File: src/rtl/spi_frame_pkg.sv
// ---------------------------------------------------------------------------
// spi_frame_pkg
// Shared constants and types for the SPI frame controller: command bytes,
// the frame FSM state encoding and the power-on timing configuration.
// ---------------------------------------------------------------------------
package spi_frame_pkg;

    // First byte of a frame selects what the rest of the frame means
    localparam logic [7:0] CMD_CONF_WR = 8'h2A;
    localparam logic [7:0] CMD_DATA_WR = 8'h2B;

    // Timing configuration loaded on reset; byte 0 sits in bits [7:0].
    // Truncated or zero-extended to the configured number of bytes.
    localparam logic [31:0] CFG_DEFAULT = 32'h1008_0402;

    // Frame-level FSM
    //   IDLE : waiting for chip select to go active
    //   CMD  : waiting for the command byte
    //   CONF : collecting timing-config bytes
    //   DATA : streaming payload bytes into the frame RAM
    //   SKIP : frame is of no further interest, wait for its end
    typedef enum logic [2:0] {
        IDLE = 3'd0,
        CMD  = 3'd1,
        CONF = 3'd2,
        DATA = 3'd3,
        SKIP = 3'd4
    } frame_state_t;

    // Running frame checksum step
    function automatic logic [7:0] chk_step(input logic [7:0] acc, input logic [7:0] b);
        return acc ^ b;
    endfunction

endpackage

File: src/rtl/cs_sync.sv
// ---------------------------------------------------------------------------
// cs_sync
// Brings the raw, asynchronous SPI chip select into the clk_in domain with a
// two-flop synchroniser and flags its rising edge (end of frame).
// All flops reset to 1 so that a reset never manufactures a frame start or a
// frame end by itself.
// ---------------------------------------------------------------------------
module cs_sync (
    input  logic clk_in,
    input  logic rst_in,
    input  logic cs_n_raw,
    output logic cs_n_sync,
    output logic cs_rise
);

    logic meta_reg;
    logic sync_reg;
    logic prev_reg;

    // Two-flop synchroniser followed by one delay stage for edge detection
    always_ff @(posedge clk_in) begin
        if (rst_in) begin
            meta_reg <= 1'b1;
            sync_reg <= 1'b1;
            prev_reg <= 1'b1;
        end else begin
            meta_reg <= cs_n_raw;
            sync_reg <= meta_reg;
            prev_reg <= sync_reg;
        end
    end

    assign cs_n_sync = sync_reg;
    assign cs_rise   = sync_reg & ~prev_reg;

endmodule

File: src/rtl/spi_frame_ctrl.sv
// ---------------------------------------------------------------------------
// spi_frame_ctrl
// Interprets byte streams received over SPI as frames delimited by chip
// select. A frame starting with CMD_CONF_WR loads CONF_BYTES timing bytes
// into cfg_data_out; a frame starting with CMD_DATA_WR writes its payload
// into the frame RAM from address 0 and reports the length at frame end.
//
// Optional feature: define SPI_FRAME_CHKSUM_EN to require that the XOR of
// all payload bytes (the last byte being the checksum) is zero. Failing
// frames raise chk_err_out instead of frame_rdy_out.
// ---------------------------------------------------------------------------
module spi_frame_ctrl
    import spi_frame_pkg::*;
#(
    parameter int ADDR_WIDTH = 10,
    parameter int CONF_BYTES = 4
) (
    input  logic                    clk_in,
    input  logic                    rst_in,
    input  logic                    spi_cs_n_in,
    input  logic                    byte_rdy_in,
    input  logic [7:0]              byte_data_in,
    output logic                    ram_wr_en_out,
    output logic [ADDR_WIDTH-1:0]   ram_wr_addr_out,
    output logic [7:0]              ram_wr_data_out,
    output logic [8*CONF_BYTES-1:0] cfg_data_out,
    output logic                    cfg_vld_out,
    output logic                    frame_rdy_out,
    output logic [ADDR_WIDTH:0]     frame_len_out,
`ifdef SPI_FRAME_CHKSUM_EN
    output logic                    chk_err_out,
`endif
    output logic                    ovf_err_out
);

    localparam int CFG_W = 8 * CONF_BYTES;
    localparam int CB_W  = $clog2(CONF_BYTES + 1);
    localparam logic [CFG_W-1:0] CFG_INIT  = CFG_W'(CFG_DEFAULT);
    localparam logic [CB_W-1:0]  CONF_LAST = CB_W'(CONF_BYTES - 1);

    // Synchronised chip select
    logic cs_n_sync;
    logic cs_rise;

    cs_sync u_cs_sync (
        .clk_in    (clk_in),
        .rst_in    (rst_in),
        .cs_n_raw  (spi_cs_n_in),
        .cs_n_sync (cs_n_sync),
        .cs_rise   (cs_rise)
    );

    // FSM and output registers
    frame_state_t            state_reg;
    logic [ADDR_WIDTH:0]     count_reg;
    logic [CB_W-1:0]         conf_cnt_reg;
    logic                    ram_wr_en_reg;
    logic [ADDR_WIDTH-1:0]   ram_wr_addr_reg;
    logic [7:0]              ram_wr_data_reg;
    logic [CFG_W-1:0]        cfg_data_reg;
    logic                    cfg_vld_reg;
    logic                    frame_rdy_reg;
    logic [ADDR_WIDTH:0]     frame_len_reg;
    logic                    ovf_err_reg;
`ifdef SPI_FRAME_CHKSUM_EN
    logic [7:0]              chk_xor_reg;
    logic                    chk_err_reg;
`endif

    // A byte is only accepted when it does not collide with a frame end
    logic byte_take;
    assign byte_take = byte_rdy_in & ~cs_rise;

    // ---------------------------------------------------------------------
    // Config staging: bytes shift in from the top so that after CONF_BYTES
    // bytes the first one received ends up in byte lane 0. commit_byte is
    // the would-be register content including the byte arriving right now,
    // which is also the value copied to cfg_data_out on the final byte.
    // ---------------------------------------------------------------------
    logic [7:0]       staging_reg [CONF_BYTES];
    logic [7:0]       commit_byte [CONF_BYTES];
    logic [CFG_W-1:0] commit_word;
    logic             stage_shift;
    logic             stage_clr;

    assign stage_shift = (state_reg == CONF) && byte_take;
    assign stage_clr   = rst_in || cs_rise ||
                         ((state_reg == CMD) && byte_take && (byte_data_in == CMD_CONF_WR));

    for (genvar gi = 0; gi < CONF_BYTES; gi++) begin : g_stage
        if (gi == CONF_BYTES - 1) begin : g_top
            assign commit_byte[gi] = byte_data_in;
        end else begin : g_mid
            assign commit_byte[gi] = staging_reg[gi+1];
        end
        assign commit_word[8*gi +: 8] = commit_byte[gi];

        // Staging lane: cleared at reset, command and frame end; shifts on each config byte
        always_ff @(posedge clk_in) begin
            if (stage_clr) begin
                staging_reg[gi] <= 8'h00;
            end else if (stage_shift) begin
                staging_reg[gi] <= commit_byte[gi];
            end
        end
    end

    // Frame FSM with registered strobes, RAM write port and status outputs
    always_ff @(posedge clk_in) begin
        ram_wr_en_reg <= 1'b0;
        cfg_vld_reg   <= 1'b0;
        frame_rdy_reg <= 1'b0;
`ifdef SPI_FRAME_CHKSUM_EN
        chk_err_reg   <= 1'b0;
`endif
        if (rst_in) begin
            state_reg       <= IDLE;
            count_reg       <= '0;
            conf_cnt_reg    <= '0;
            ram_wr_addr_reg <= '0;
            ram_wr_data_reg <= 8'h00;
            cfg_data_reg    <= CFG_INIT;
            frame_len_reg   <= '0;
            ovf_err_reg     <= 1'b0;
`ifdef SPI_FRAME_CHKSUM_EN
            chk_xor_reg     <= 8'h00;
`endif
        end else if (cs_rise) begin
            // Frame end wins over any byte arriving in the same cycle
            state_reg    <= IDLE;
            conf_cnt_reg <= '0;
            if ((state_reg == DATA) && (count_reg != '0)) begin
`ifdef SPI_FRAME_CHKSUM_EN
                if (chk_xor_reg == 8'h00) begin
                    frame_len_reg <= count_reg;
                    frame_rdy_reg <= 1'b1;
                end else begin
                    chk_err_reg   <= 1'b1;
                end
`else
                frame_len_reg <= count_reg;
                frame_rdy_reg <= 1'b1;
`endif
            end
        end else begin
            case (state_reg)
                IDLE: begin
                    if (!cs_n_sync) begin
                        state_reg <= CMD;
                    end
                end
                CMD: begin
                    if (byte_take) begin
                        if (byte_data_in == CMD_CONF_WR) begin
                            state_reg    <= CONF;
                            conf_cnt_reg <= '0;
                        end else if (byte_data_in == CMD_DATA_WR) begin
                            state_reg   <= DATA;
                            count_reg   <= '0;
                            ovf_err_reg <= 1'b0;
`ifdef SPI_FRAME_CHKSUM_EN
                            chk_xor_reg <= 8'h00;
`endif
                        end else begin
                            state_reg <= SKIP;
                        end
                    end
                end
                CONF: begin
                    if (byte_take) begin
                        if (conf_cnt_reg == CONF_LAST) begin
                            cfg_data_reg <= commit_word;
                            cfg_vld_reg  <= 1'b1;
                            conf_cnt_reg <= '0;
                            state_reg    <= SKIP;
                        end else begin
                            conf_cnt_reg <= conf_cnt_reg + 1'b1;
                        end
                    end
                end
                DATA: begin
                    if (byte_take) begin
`ifdef SPI_FRAME_CHKSUM_EN
                        chk_xor_reg <= chk_step(chk_xor_reg, byte_data_in);
`endif
                        // Top count bit set means the RAM is already full
                        if (count_reg[ADDR_WIDTH]) begin
                            ovf_err_reg <= 1'b1;
                        end else begin
                            ram_wr_en_reg   <= 1'b1;
                            ram_wr_addr_reg <= count_reg[ADDR_WIDTH-1:0];
                            ram_wr_data_reg <= byte_data_in;
                            count_reg       <= count_reg + 1'b1;
                        end
                    end
                end
                SKIP: begin
                    state_reg <= SKIP;
                end
                default: begin
                    state_reg <= IDLE;
                end
            endcase
        end
    end

    assign ram_wr_en_out   = ram_wr_en_reg;
    assign ram_wr_addr_out = ram_wr_addr_reg;
    assign ram_wr_data_out = ram_wr_data_reg;
    assign cfg_data_out    = cfg_data_reg;
    assign cfg_vld_out     = cfg_vld_reg;
    assign frame_rdy_out   = frame_rdy_reg;
    assign frame_len_out   = frame_len_reg;
    assign ovf_err_out     = ovf_err_reg;
`ifdef SPI_FRAME_CHKSUM_EN
    assign chk_err_out     = chk_err_reg;
`endif

endmodule
File: config.mk
export PLATFORM = ihp-sg13g2
export DESIGN_NAME = spi_frame_ctrl
export DESIGN_NICKNAME = d
export VERILOG_FILES = /design/src/rtl/spi_frame_pkg.sv /design/src/rtl/cs_sync.sv /design/src/rtl/spi_frame_ctrl.sv
export SDC_FILE = /design/constraint.sdc
export NUM_CORES = 1
export LEC_CHECK = 0
export BUFFER_PORTS_ARGS = -buffer_cell sg13g2_buf_4
export CAP_MARGIN = 10
export CORE_MARGIN = 20
export CORE_UTILIZATION = 55
export DETAILED_ROUTE_END_ITERATION = 7
export PLACE_DENSITY = 0.79
export SKIP_CTS_REPAIR_TIMING = 1
export SLEW_MARGIN = 20
export SYNTH_ARGS = -nofsm -noshare
export SYNTH_HDL_FRONTEND = slang
export SYNTH_SLANG_ARGS = --single-unit
File: constraint.sdc
create_clock -name clk_in -period 1.4 [get_ports clk_in]
set_clock_uncertainty 0.15 [all_clocks]
set_input_delay 0.21 -clock clk_in [delete_from_list [all_inputs] [get_ports clk_in]]
set_output_delay 0.21 -clock clk_in [all_outputs]
set_load 0.01 [all_outputs]
After elaboration in Yosys (flattened, before gate mapping) --
Memories as Yosys holds them, arrays and structs flattened. Cells that the tools add are included.
Storage, ports and cells: flip-flop bits (word level) 85, memory bits (writable) 32, bits of input ports 12, memories 1
Memories:
- staging_reg | words 4, width 8, read ports 3, clocked after memory_dff 0, wr ports 4, line spi_frame_ctrl.sv:80 | logic [7:0] staging_reg [CONF_BYTES];
Cells by class: add/sub/neg operators 2, equality and inequality tests 17, multiplexer cells 36, bitwise operators 12, reduce and logical (&&, ||, !) cells 22
Operators with widths (number):
- 2-to-1 mux 11 bit | 5
- 2-to-1 mux 8 bit | 4
- 2-to-1 mux 3 bit | 10
- one-hot mux 11 bit (2 select lines) | 1
- equality test 8 x 6 -> 1 bit, second input constant | 2
- one-hot mux 3 bit (5 select lines) | 1
- inequality test 2 bit, second input constant | 7
- AND reduction 7 bit | 2
- 2-to-1 mux 1 bit | 13
- AND reduction 4 bit | 3
- adder 11 x 1 -> 11 bit, second input constant | 1
- nonzero test 11 bit | 1
- equality test 3 x 2 -> 1 bit, second input constant | 3
- OR reduction 4 bit | 2
- inequality test 2 x 1 -> 1 bit, second input constant | 3
- NOT 1 bit | 6
- one-hot mux 3 bit (2 select lines) | 1
- AND reduction 6 bit | 1
- AND reduction 5 bit | 1
- logical AND 1 bit | 4
- bitwise OR 1 bit | 4
- nonzero test 2 bit | 2
- OR reduction 2 bit | 2
- adder 3 x 1 -> 3 bit, second input constant | 1
- other kinds (7) | 9

Logic depth before layout (Yosys ltp) --
Gate-level depths: netlist of run 1.
word-level depth 10, depth in mapped cells 8, depth with buffers taken out 5

Modules after synthesis --
From an unflattened synthesis of run 1, not the netlist that was laid out.
Unflattened totals: cells, all modules 524, area total of the unflattened synthesis 9304.2 um^2
By module, submodules not included:
- spi_frame_ctrl | instances 1, cells each 516, area an instance 9113.7 um^2, sequential area each 5192.8 um^2
- cs_sync | instances 1, cells each 8, area an instance 190.5 um^2, sequential area each 147.0 um^2

Least setup slack after synthesis of run 1 --
OpenSTA, ideal clock, no wires.
path kind register to register, start point register u_cs_sync.prev_reg, end point register cfg_data_reg[16] (netlist: cfg_data_out[16]), arrival 0.999 ns, slack 0.124 ns, stages on the path, launching flop included 8, cells stage by stage dfrbpq_1 > nand2b_2 > nand2_2 > nor4_2 > buf_8 > buf_16 > nand2_2 > a21oi_2
On the way: longest elaborated chain between the ends 5
RTL lines:
- from (decl) | line cs_sync.sv:18 | logic prev_reg;
- from (signal assigned) | line cs_sync.sv:29 | prev_reg <= sync_reg;
- NOT 1 bit (*) | line cs_sync.sv:34 | assign cs_rise = sync_reg & ~prev_reg;
- bitwise AND 1 bit (*) | line cs_sync.sv:34
- NOT 1 bit (no line) (*)
- bitwise AND 1 bit | line spi_frame_ctrl.sv:72 | assign byte_take = byte_rdy_in & ~cs_rise;
- AND reduction 4 bit (no line) (*)
- to (signal assigned) | line spi_frame_ctrl.sv:172 | cfg_data_reg <= commit_word;
- to (decl) | line spi_frame_ctrl.sv:60 | logic [CFG_W-1:0] cfg_data_reg;
Every way passes the cells marked *; elsewhere a longest branch is shown, timed or not. A chain may end at the register's enable or synchronous reset.

==> results by group, run 1 <==
Logic synthesis
  – Simple-gate portion of the synthesized area: 19.2%
  – Synthesized area: 9130 sq um
  – Synth top cells by count: dfrbpq_1, nand2_1, a21oi_1
  – Most used DFF post-synth: dfrbpq_1
  – Synth Warn #: 1
  – Yosys top cell area share: 58.5%
  – Distinct cells, synth: 33
  – Cell taking the most area after synthesis: dfrbpq_1
  – Sequential area share after synthesis: 58.5%
  – Syn Area/Cell: 18.8 sq um
  – Post-Synthesis Cells: 487
  – Largest cells by area after synthesis: dfrbpq_1, nand2_1, a21oi_1, a21oi_2, a22oi_1
  – XOR/XNOR Fraction of Synth Area: 0%
  – Largest family of logic cells by synthesized area: simple AND/OR/NAND/NOR gates
  – Most used standard cell by instance count after synthesis: dfrbpq_1
  – Mux cell area share after synthesis: 3.66%
  – Synth Register Bits: 109
  – Compound-cell area share of the yosys netlist: 12.2%

Floorplanning
  – Die Height: 169 um
  – Starting Density: 56.9%
  – CORE AREA: 16000 sq um
  – Taps Inserted: 0
  – Full die area: 28500 sq um
  – Placement Rows: 33
  – Num ports: 77
  – Die W: 169 um

Timing
  – Minimum clock period: 1.36 ns
  – Final hold viol count: 0
  – Max-slew violation count: 0
  – Slew HR: 88.5%
  – Max-fanout violation count: 1
  – Final period util: 96.8%
  – Max Fclk: 738 MHz
  – Final setup fails: 0
  – Worst slew pin tran: 0.289 ns
  – Worst hold margin: 0.0211 ns
  – PnR worst setup slack: 0.0449 ns

Worst setup path
  – Data arrival, critical path: 1.42 ns
  – Worst EP required: 1.47 ns
  – Worst R2R Start: state_reg[2]$_SDFFE_PP0P_
  – Startpoint Class: input port
  – Worst R2R Path Depth: 6
  – RR Endpoint: cfg_data_out[29]$_SDFFE_PP0P_
  – R2R setup slack: 0.06 ns
  – Crit Path Max Fanout: 8
  – Critical Setup Path Class: in -> reg
  – CP Capture Type: flop

Detailed routing
  – Avg WL per Cell: 23.3 um
  – TritonRoute pass-1 iters: 4
  – Metal2 WL: 9.67 mm
  – WL Metal3: 7.26 mm
  – Vias post-DR: 4058
  – DRC Markers: 0
  – Final wirelength: 17.4 mm
  – DR WL Metal4: 498 um
  – Iter 0 DRT Violations: 179
  – Vias per cell: 5.42
  – Final ANT Viol Nets: 0

Global routing
  – Largest net degree at the start of global routing: 17
  – First-pass GRT wire length: 27.4 mm
  – Initial antenna violation count: 0
  – GRT Total Usage: 8.37%
  – Number of global-route vias before repair: 4091
  – Gr ovfl total: 0

Power and ir drop
  – Cell Pwr Density: 499 nW/um^2
  – Static Leak: 338 nW
  – Power, Total: 5.96 mW
  – Worst IR drop on VDD: 0.0112 V

Clock tree
  – Htree depth: 4
  – Reg clk slew, reported paths: 0.04 ns
  – CTS root buf: buf_4
  – CTS tree: built
  – TritonCTS Buffers: 17
  – Max clock buf depth: 2
  – Worst-Skew Late Latency: 0.34 ns
  – # clock sinks: 109

Worst hold path
  – Hold Crit Class: in -> reg
  – Hold Crit Depth: 4
  – Worst Hold Path EP: ram_wr_data_out[7]$_SDFFE_PP0P_
  – Min-delay src: byte_data_in[7]

Final layout
  – Final nets: 760
  – Layout cell share with drive strength beyond 1: 23.4%
  – Fill count: 690
  – Final core utilization: 74.4%
  – Ant diodes: 0
  – Max FFs per register: 32
  – Synth-to-Final Area Change: 30.7%

Placed design
  – Post-DP HPWL: 13.7 mm
  – Dpl ws: -0.0155 ns
  – Routability cong.: 0.529
  – Port bufs: 76

Job
  – Max-Cap Viols: 0

Run status
  – Status: complete, but fails checks
  – Failing checks: max-fanout violations
[routing by layer]
layer   vias up  part of all wire, %  global-route usage (%)
Metal3       96                   42                    12.2
Metal2     1797                   56                    22.4
Metal4        0                  2.9                   0.161
Metal1     2165                    -                       -
Metal5        -                    0                       0
[critical path, cell delays in order]
cell,delay [ns]
dlygate4sd3_1,0.36
buf_4,0.10
or2_1,0.12
nor4_2,0.12
a221oi_1,0.11
buf_4,0.11
buf_2,0.13
a22oi_1,0.13
inv_1,0.05
[power breakdown]
group,switching [mW],internal (mW)
Combinational,0.111,0.0571
Sequential,0.00331,4.19
Clock,0.727,0.869
[per-stage QoR]
stage          instances  area (sq um)  setup TNS (ns)
2_1_floorplan        595          9920               0
5_1_grt              749         11900         -0.0220
3_3_place_gp         703         11200               0
4_1_cts              723         11600          -0.302
3_5_place_dp         703         11200         -0.0320
6_report             749         11900               0
[cell usage in the layout, fill, tap and decap left out, types with 5 or more instances in the layout]
master,n
a21oi_2,21
nand2_2,21
buf_1,54
nor3_1,10
buf_2,10
inv_1,35
o21ai_1,8
nand4_1,7
nor2b_1,15
nand2_1,77
mux2_1,14
nor4_1,5
dlygate4sd3_1,8
buf_8,22
a21oi_1,40
nand2b_1,5
dfrbpq_1,106
a22oi_1,27
nand3b_1,7
nor2_1,20
tiehi,109
buf_4,88
or2_1,9
[final cells by class]
class                      count  area [sq um]  area share [%]
timing repair buffer         165          2020            16.9
tie                          109           791            6.63
multi-input combinational    314          3200            26.8
clock inverter                 3          16.3           0.137
sequential                   109          5350            44.8
clock buffer                  17           392            3.28
inverter                      32           174            1.46
[worst max path at each step]
stage | from | endpoint | slack, ns | cells past startpoint
global route | count_reg[9]$_SDFFE_PP0P_ | frame_len_out[9]$_SDFFE_PP0P_ | -0.01 | 6
detailed placement | u_cs_sync.prev_reg$_SDFF_PP1_ | cfg_data_out[31]$_SDFFE_PP0P_ | -0.02 | 7
global placement | byte_data_in[4] | count_reg[10]$_SDFFE_PP0P_ | 0.01 | 6
CTS | u_cs_sync.prev_reg$_SDFF_PP1_ | cfg_data_out[31]$_SDFFE_PP0P_ | -0.04 | 7
floorplan | u_cs_sync.prev_reg$_SDFF_PP1_ | cfg_data_out[16]$_SDFFE_PP0P_ | 0.12 | 7
finish | byte_data_in[6] | staging_reg[0][15]$_SDFFCE_PN0P_ | 0.04 | 9
[cell families (layout without fill, tap and decap cells)]
family          count (synthesis)  after routing
compound gates                102            102
buf+inv                        63            217
flops                         109            109
mux                            18             18
other cells                     1            109
simple gates                  194            194
(Power assumes the default switching activity.)
==> run 2, diff against run 1 <==
--- a/config.mk
+++ b/config.mk
@@ -8,9 +8,8 @@
 export BUFFER_PORTS_ARGS = -buffer_cell sg13g2_buf_4
 export CAP_MARGIN = 10
 export CORE_MARGIN = 20
-export CORE_UTILIZATION = 55
+export CORE_UTILIZATION = 30
 export DETAILED_ROUTE_END_ITERATION = 7
-export PLACE_DENSITY = 0.79
 export SKIP_CTS_REPAIR_TIMING = 1
 export SLEW_MARGIN = 20
 export SYNTH_ARGS = -nofsm -noshare
==> results by group, run 2 (same netlist as run 1, synthesis figures left out) <==
Run status
  – Status: complete, but fails checks
  – Failing checks: max-fanout violations

Floorplanning
  – Full die area: 46000 sq um (+61%)
  – Num ports: 77 (unchanged)
  – Placement Rows: 45 (+36%)
  – Die W: 214 um (+27%)
  – Starting Density: 30.8% (-26 points)
  – Taps Inserted: 0 (unchanged)
  – CORE AREA: 29600 sq um (+85%)
  – Die Height: 214 um (+27%)

Power and ir drop
  – Cell Pwr Density: 570 nW/um^2 (+14%)
  – Power, Total: 6.96 mW (+17%)
  – Static Leak: 1160 nW (+240%)
  – Worst IR drop on VDD: 0.00901 V (-20%)

Timing
  – Setup TNS: 0 ns (unchanged)
  – Worst slew pin tran: 0.261 ns (-0.0286 ns)
  – PnR worst setup slack: 0.0445 ns (-0.000416 ns)
  – Final period util: 96.8% (about the same)
  – Final hold viol count: 0 (unchanged)
  – Max-fanout violation count: 1 (unchanged)
  – Max Fclk: 738 MHz (about the same)
  – Max-slew violation count: 0 (unchanged)
  – Final setup fails: 0 (unchanged)
  – Worst hold margin: 0.0387 ns (+0.0175 ns)
  – Slew HR: 89.6% (+1.1 points)
  – Minimum clock period: 1.36 ns (+0.000416 ns)

Worst setup path
  – CP Capture Type: flop
  – Worst EP required: 1.44 ns (-0.03 ns)
  – Startpoint Class: flop
  – Crit Path Max Fanout: 7 (-1)
  – R2R setup slack: 0.04 ns (-0.02 ns)
  – RR Endpoint: cfg_data_out[19]$_SDFFE_PP1P_
  – Data arrival, critical path: 1.39 ns (-0.03 ns)
  – Worst R2R Start: state_reg[2]$_SDFFE_PP0P_
  – Worst R2R Path Depth: 6 (unchanged)
  – Worst setup path start: state_reg[2]$_SDFFE_PP0P_
  – Critical Setup Path Class: reg -> reg

Clock tree
  – # clock sinks: 109 (unchanged)
  – Reg clk slew, reported paths: 0.03 ns (about the same)
  – TritonCTS Buffers: 17 (unchanged)
  – Htree depth: 4 (unchanged)
  – Worst-Skew Late Latency: 0.30 ns (-0.04 ns)
  – CTS root buf: buf_8
  – Max clock buf depth: 2 (unchanged)
  – CTS tree: built

Final layout
  – Max FFs per register: 32 (unchanged)
  – Commonest non-fill, non-tap cell in the layout: tiehi
  – Synth-to-Final Area Change: 33.7%
  – Layout cell share with drive strength beyond 1: 23.8% (+0.43 points)
  – Fill count: 1824 (+160%)
  – Ant diodes: 0 (unchanged)
  – Most frequent cells in the layout: tiehi, dfrbpq_1, buf_4
  – Final core utilization: 41.2% (-33 points)
  – Reg area: 5340 sq um (about the same)
  – Final Cell Area: 12200 sq um (+2.3%)
  – Layout Cells excl Fill: 748 (-0.13%)
  – Final nets: 759 (-0.13%)
  – Multi-input gate area: 3220 sq um (+0.45%)

Worst hold path
  – Hold Crit Class: in -> reg
  – Hold Crit Depth: 4 (unchanged)
  – Min-delay src: byte_data_in[2]
  – Worst Hold Path EP: cfg_data_out[26]$_SDFFE_PP0P_

Global routing
  – Gr ovfl total: 0 (unchanged)
  – Largest net degree at the start of global routing: 17 (unchanged)
  – Initial antenna violation count: 0 (unchanged)
  – GRT Total Usage: 5.41% (-3.0 points)
  – First-pass GRT wire length: 27.7 mm (+1.0%)
  – Number of global-route vias before repair: 4105 (+0.34%)

Detailed routing
  – Iter 0 DRT Violations: 125 (-30%)
  – DR WL Metal4: 135 um (-73%)
  – DRC Markers: 0 (unchanged)
  – Final ANT Viol Nets: 0 (unchanged)
  – Final wirelength: 18.0 mm (+3.4%)
  – TritonRoute pass-1 iters: 4 (unchanged)
  – Metal2 WL: 10.0 mm (+3.8%)
  – Vias per cell: 5.26 (-3.0%)
  – Avg WL per Cell: 24.1 um (+3.5%)
  – WL Metal3: 7.84 mm (+8.1%)
  – Vias post-DR: 3932 (-3.1%)

Placed design
  – Routability cong.: 0.495 (-6.4%)
  – Dpl ws: -0.0622 ns (-0.0466 ns)
  – Post-DP HPWL: 14.2 mm (+3.6%)
  – Port bufs: 76 (unchanged)
  – Inst Count DP: 721 (+2.6%)
  – Placed Instance Area: 11300 sq um (+1.1%)

Job
  – Max-Cap Viols: 0 (unchanged)
## run 2: cell count changes in the layout (fill, tap and decap cells not counted), sizes merged
cell         change
dlygate4sd3      -5
buf              +4
## run 2: worst max-delay path, stage by stage (launching register included)
cell and delay, ns:
dfrbpq_1 0.20, nand2b_2 0.19, nor4_2 0.21, buf_2 0.14, buf_8 0.08, mux2_2 0.17
or2_1 0.10
## run 2: routing by layer
metal	track usage [%]	share of wire [%]	vias to the layer above
Metal4	0	0.75	0
Metal5	0	0	-
Metal1	-	-	2157
Metal2	13.5	56	1746
Metal3	8.69	44	29
## run 2: where the power goes
part,internal [mW],total [mW],switching [mW]
logic,0.0528,0.165,0.112
clock network,1.72,2.60,0.880
registers,4.19,4.20,0.00335
total,5.97,6.96,0.995
## run 2: layout make-up
| type | instances | area share, % |
|---|---|---|
| clock buffers | 17 | 6.14 |
| clock inverters | 3 | 0.134 |
| inverters | 32 | 1.43 |
| multi-input cells | 314 | 26.4 |
| flip-flops and latches | 109 | 43.7 |
| tie cells | 109 | 6.48 |
| repair buffers | 164 | 15.7 |
## run 2: worst max path at each step
stage                                               end  depth (start not counted)
after floorplan           cfg_data_out[16]$_SDFFE_PP0P_                          7
after global placement       count_reg[10]$_SDFFE_PP0P_                          7
after detailed placement     count_reg[10]$_SDFFE_PP0P_                          7
after CTS                 frame_len_out[7]$_SDFFE_PP0P_                          7
after global routing      cfg_data_out[15]$_SDFFE_PP0P_                          6
final                     cfg_data_out[19]$_SDFFE_PP1P_                          6
